$ cat src/rtl/prio_encoder8to3_q.sv
// Registered 8-to-3 priority encoder that latches active-low requests into a sticky
// pending register and presents one index at a time over a valid/ready handshake.
module prio_encoder8to3_q #(
  parameter bit LSB_FIRST = 1'b1
) (
  input  logic       clk,
  input  logic       rst,
  input  logic [7:0] req_n,
  output logic [2:0] code,
  output logic       valid,
  input  logic       ready,
  output logic [7:0] pending,
  output logic       multi
);

  logic [7:0] pending_q, pending_d;
  logic       valid_q, valid_d;
  logic [2:0] code_q, code_d;

  logic       acc;
  logic [7:0] clr_vec;
  logic [7:0] cand_vec;

  // The winner is the last hit in scan order, so scan from lowest to highest priority.
  function automatic logic [2:0] prio_idx(input logic [7:0] v);
    logic [2:0] idx;
    idx = 3'd0;
    for (int i = 0; i < 8; i++) begin
      if (LSB_FIRST) begin
        if (v[7-i]) idx = 3'(7 - i);
      end else begin
        if (v[i]) idx = 3'(i);
      end
    end
    return idx;
  endfunction

  always_comb begin
    acc       = valid_q & ready;
    clr_vec   = acc ? (8'd1 << code_q) : 8'h00;
    // A same-cycle set of the accepted bit re-pends it.
    pending_d = (pending_q & ~clr_vec) | ~req_n;
    // Selection looks at the registered pending value only, minus the bit just taken.
    cand_vec  = pending_q & ~clr_vec;
    valid_d   = valid_q;
    code_d    = code_q;
    if (!(valid_q && !ready)) begin
      if (cand_vec != 8'h00) begin
        valid_d = 1'b1;
        code_d  = prio_idx(cand_vec);
      end else begin
        valid_d = 1'b0;
      end
    end
  end

  always_ff @(posedge clk or posedge rst) begin
    if (rst) begin
      pending_q <= 8'h00;
      valid_q   <= 1'b0;
      code_q    <= 3'd0;
    end else begin
      pending_q <= pending_d;
      valid_q   <= valid_d;
      code_q    <= code_d;
    end
  end

  assign code    = code_q;
  assign valid   = valid_q;
  assign pending = pending_q;
  assign multi   = (pending_q & (pending_q - 8'd1)) != 8'h00;

endmodule

$ cat config.mk
export PLATFORM = ihp-sg13g2
export DESIGN_NAME = prio_encoder8to3_q
export DESIGN_NICKNAME = d
export VERILOG_FILES = /design/src/rtl/prio_encoder8to3_q.sv
export SDC_FILE = /design/constraint.sdc
export NUM_CORES = 1
export LEC_CHECK = 0
export BUFFER_PORTS_ARGS = -buffer_cell sg13g2_buf_2
export CORE_AREA = 24 24 87 90
export CTS_BUF_LIST = sg13g2_buf_16
export DETAILED_ROUTE_END_ITERATION = 10
export DIE_AREA = 0 0 111 114
export GPL_ROUTABILITY_DRIVEN = 0
export PLACE_DENSITY_LB_ADDON = 0.1
export REMOVE_ABC_BUFFERS = 1
export SYNTH_ARGS = -nofsm -noshare
export SYNTH_HDL_FRONTEND = slang
export SYNTH_SLANG_ARGS = --single-unit
export TNS_END_PERCENT = 50
$ cat constraint.sdc
create_clock -name clk -period 1.8 [get_ports clk]
set_clock_uncertainty 0.2 [all_clocks]
set_input_delay 0.36 -clock clk [delete_from_list [all_inputs] [get_ports clk]]
set_output_delay 0.36 -clock clk [all_outputs]
set_load 0.05 [all_outputs]
==> out/qor.yml <==
outcome: "complete, no violations"
critPathSlowestCell: "dfrbpq_1"
track_usage_pct: 3.213
drv_slew: 0
nets: 121
core-area_sq_um: 3803
post-route-drc-count: 0
overflow: 0
drt.antenna.violating_nets: 0
firstDrtPassIters: 3
cts_setup_buffers: 0
setup_viol: 0
finalWorstSetupSlack_ps: 128.6
path_cells: "nor4_2, nor2b_1, nand2_1, a21o_1, o21ai_1, o21ai_1, buf_2"
max_freq_ghz: 0.5983
rsz0062_at_grt: "no"
vias_per_cell: 5.398
cpPeakStageDelay_ps: 220
hold_viol: 0
drive_gt1_share_pct: 25.00
period_minus_slack_ps: 1671
vdd_drop_max_v: 0.009723
wl_metal3_microns: 1255
postCtsResizedCells: 0
post_drt_wl_per_cell_microns: 25.37
insertion_delay_ps: 120
power_density_nw_per_um2: 556.9
period_share_pct: 92.86
end_kind: "output port"
dr_total_vias: 583
cp.buffers_inverters: 1
reg2reg_slack_ps: 290
cts_tree: "built"
worstPathArrival_ps: 1110
cts.sinks: 12
pin_count: 24
cts_buffers: 3
setup_tns_ps: 0
row_count: 16
worst-slew-pin-transition_ps: 186.6
syn_to_final_growth_pct: 35.85
place_ws_ps: 77.01
clkSlewWorstSetupHoldPaths_ps: 20
critPathKind: "reg -> out"
hold_buffers: 0
layoutNonFillerInstCount: 108
port-buffer-count: 23
grt_pass1_vias: 598
place_inst: 105
ys_types: 16
grt_max_degree: 8
crit_fanout: 5
antenna_found_initial: 0
htree_levels: 1
power_leakage_nw: 146.9
n_antenna_cell: 0
hold_class: "reg -> reg"
crit_top_cell: "o21ai_1"
dr_wl_metal4_microns: 0
drv_fanout: 0
maxSlewHeadroom_pct: 92.56
finalWirelength_microns: 2740
cts-root-buf: "buf_16"
ys_ff_latch: 12
synth_area_sq_um: 1154
die_x_microns: 111
avgSynthCellArea_sq_um: 15.59
critPathRequiredTime_ps: 1240
top_layer_used: "Metal3"
nWellTaps: 0
die_area_sq_um: 12650
yosysWarnings: 1
cp_top_family: "simple AND/OR/NAND/NOR gates"
cap_violations: 0
wl_metal2_microns: 1484
die_h_microns: 114
ys_seq_area_share_pct: 50.94
dp_hpwl_microns: 2290
grt_pass1_wl_microns: 4046
startpoint_type: "register"
syn_inst: 74
drt_iter0_drc: 39
initial_core_util_pct: 30.34
cts_buffer_depth: 2
-- synth_stat cells --
cell | instances | area share (%)
a21o_1 | 2 | 2.2
and2_1 | 2 | 1.6
nand4_1 | 2 | 1.9
nor4_1 | 1 | 0.94
nand2b_1 | 8 | 6.3
nor2_1 | 2 | 1.3
a21oi_1 | 6 | 4.7
mux2_1 | 3 | 4.7
inv_1 | 3 | 1.4
o21ai_1 | 11 | 8.6
nand2_1 | 14 | 8.8
nor2b_1 | 1 | 0.79
nand3b_1 | 1 | 1.1
dfrbpq_1 | 12 | 51
or2_1 | 3 | 2.4
nand3_1 | 3 | 2.4
-- report_power, final --
group	switching [mW]	internal (mW)	total [mW]
logic	0.0958	0.0580	0.154
clock network	0.0799	0.242	0.322
registers	0.0239	0.373	0.397
total	0.200	0.673	0.873
-- area by class of cell --
type / instances / area (sq um)
timing repair buffer: 31 / 266.7
fill: 253 / 2235
inverter: 3 / 16.33
sequential: 12 / 587.9
clock buffer: 3 / 136.1
multi-input combinational: 59 / 560.7
-- kinds of logic after synthesis --
kind of cell	count (synthesis)	share of synthesized area (%)
AND/OR/NAND/NOR	37	27.36
buffers and inverters	3	1.415
flip-flops	12	50.94
multiplexers	3	4.717
AO/OA/AOI/OAI	19	15.57
-- tightest hold or removal path: cells and delay by family (launching register included) --
family	cells	cell delay [ps]
DFF	1	200
AOI/OAI and AO/OA	2	90
-- final timing paths --
kind                                       from                   end  cells past startpoint
min in group asynchronous                   rst  pending[4]$_DFF_PP0_                      2
setup reg to reg              valid$_DFFE_PP0N_   code[1]$_DFFE_PP0P_                      6
max in group asynchronous                   rst   code[1]$_DFFE_PP0P_                      3
setup / recovery           pending[3]$_DFF_PP0_                 multi                      7
hold reg to reg             code[2]$_DFFE_PP0P_   code[2]$_DFFE_PP0P_                      2
hold / removal              code[2]$_DFFE_PP0P_   code[2]$_DFFE_PP0P_                      2
-- metrics by stage --
| step | hold WS [ps] | instance area [sq um] | util, % | total power [mW] |
|---|---|---|---|---|
| after floorplan | 224.3 | 1154 | - | 0.4978 |
| after CTS | 127.5 | 1557 | 40.94 | 0.8791 |
| after global placement | 120.9 | 1421 | 37.36 | 0.5551 |
| after detailed placement | 121.4 | 1421 | 37.36 | 0.5540 |
| after global routing | 149.4 | 1568 | 41.22 | 0.9073 |
| final | 126.1 | 1568 | 41.22 | 0.8730 |
-- registers in the layout, indices dropped and copies added (netlist names) --
name     cells
valid        1
pending      8
code         3
-- layout by cell type, fill, tap and decap left out, drive strengths merged --
| cell type | instances |
|---|---|
| a21o | 2 |
| a21oi | 6 |
| and2 | 2 |
| buf | 34 |
| dfrbpq | 12 |
| inv | 3 |
| mux2 | 3 |
| nand2 | 14 |
| nand2b | 8 |
| nand3 | 3 |
| nand3b | 1 |
| nand4 | 2 |
| nor2 | 2 |
| nor2b | 1 |
| nor4 | 1 |
| o21ai | 11 |
| or2 | 3 |
-- routing by layer --
metal	GRT usage, %	vias to the layer above
Metal2	7.867	250
Metal3	5.314	0
Metal5	0	-
Metal1	-	333
Metal4	0	0
(Power assumes the default switching activity.)
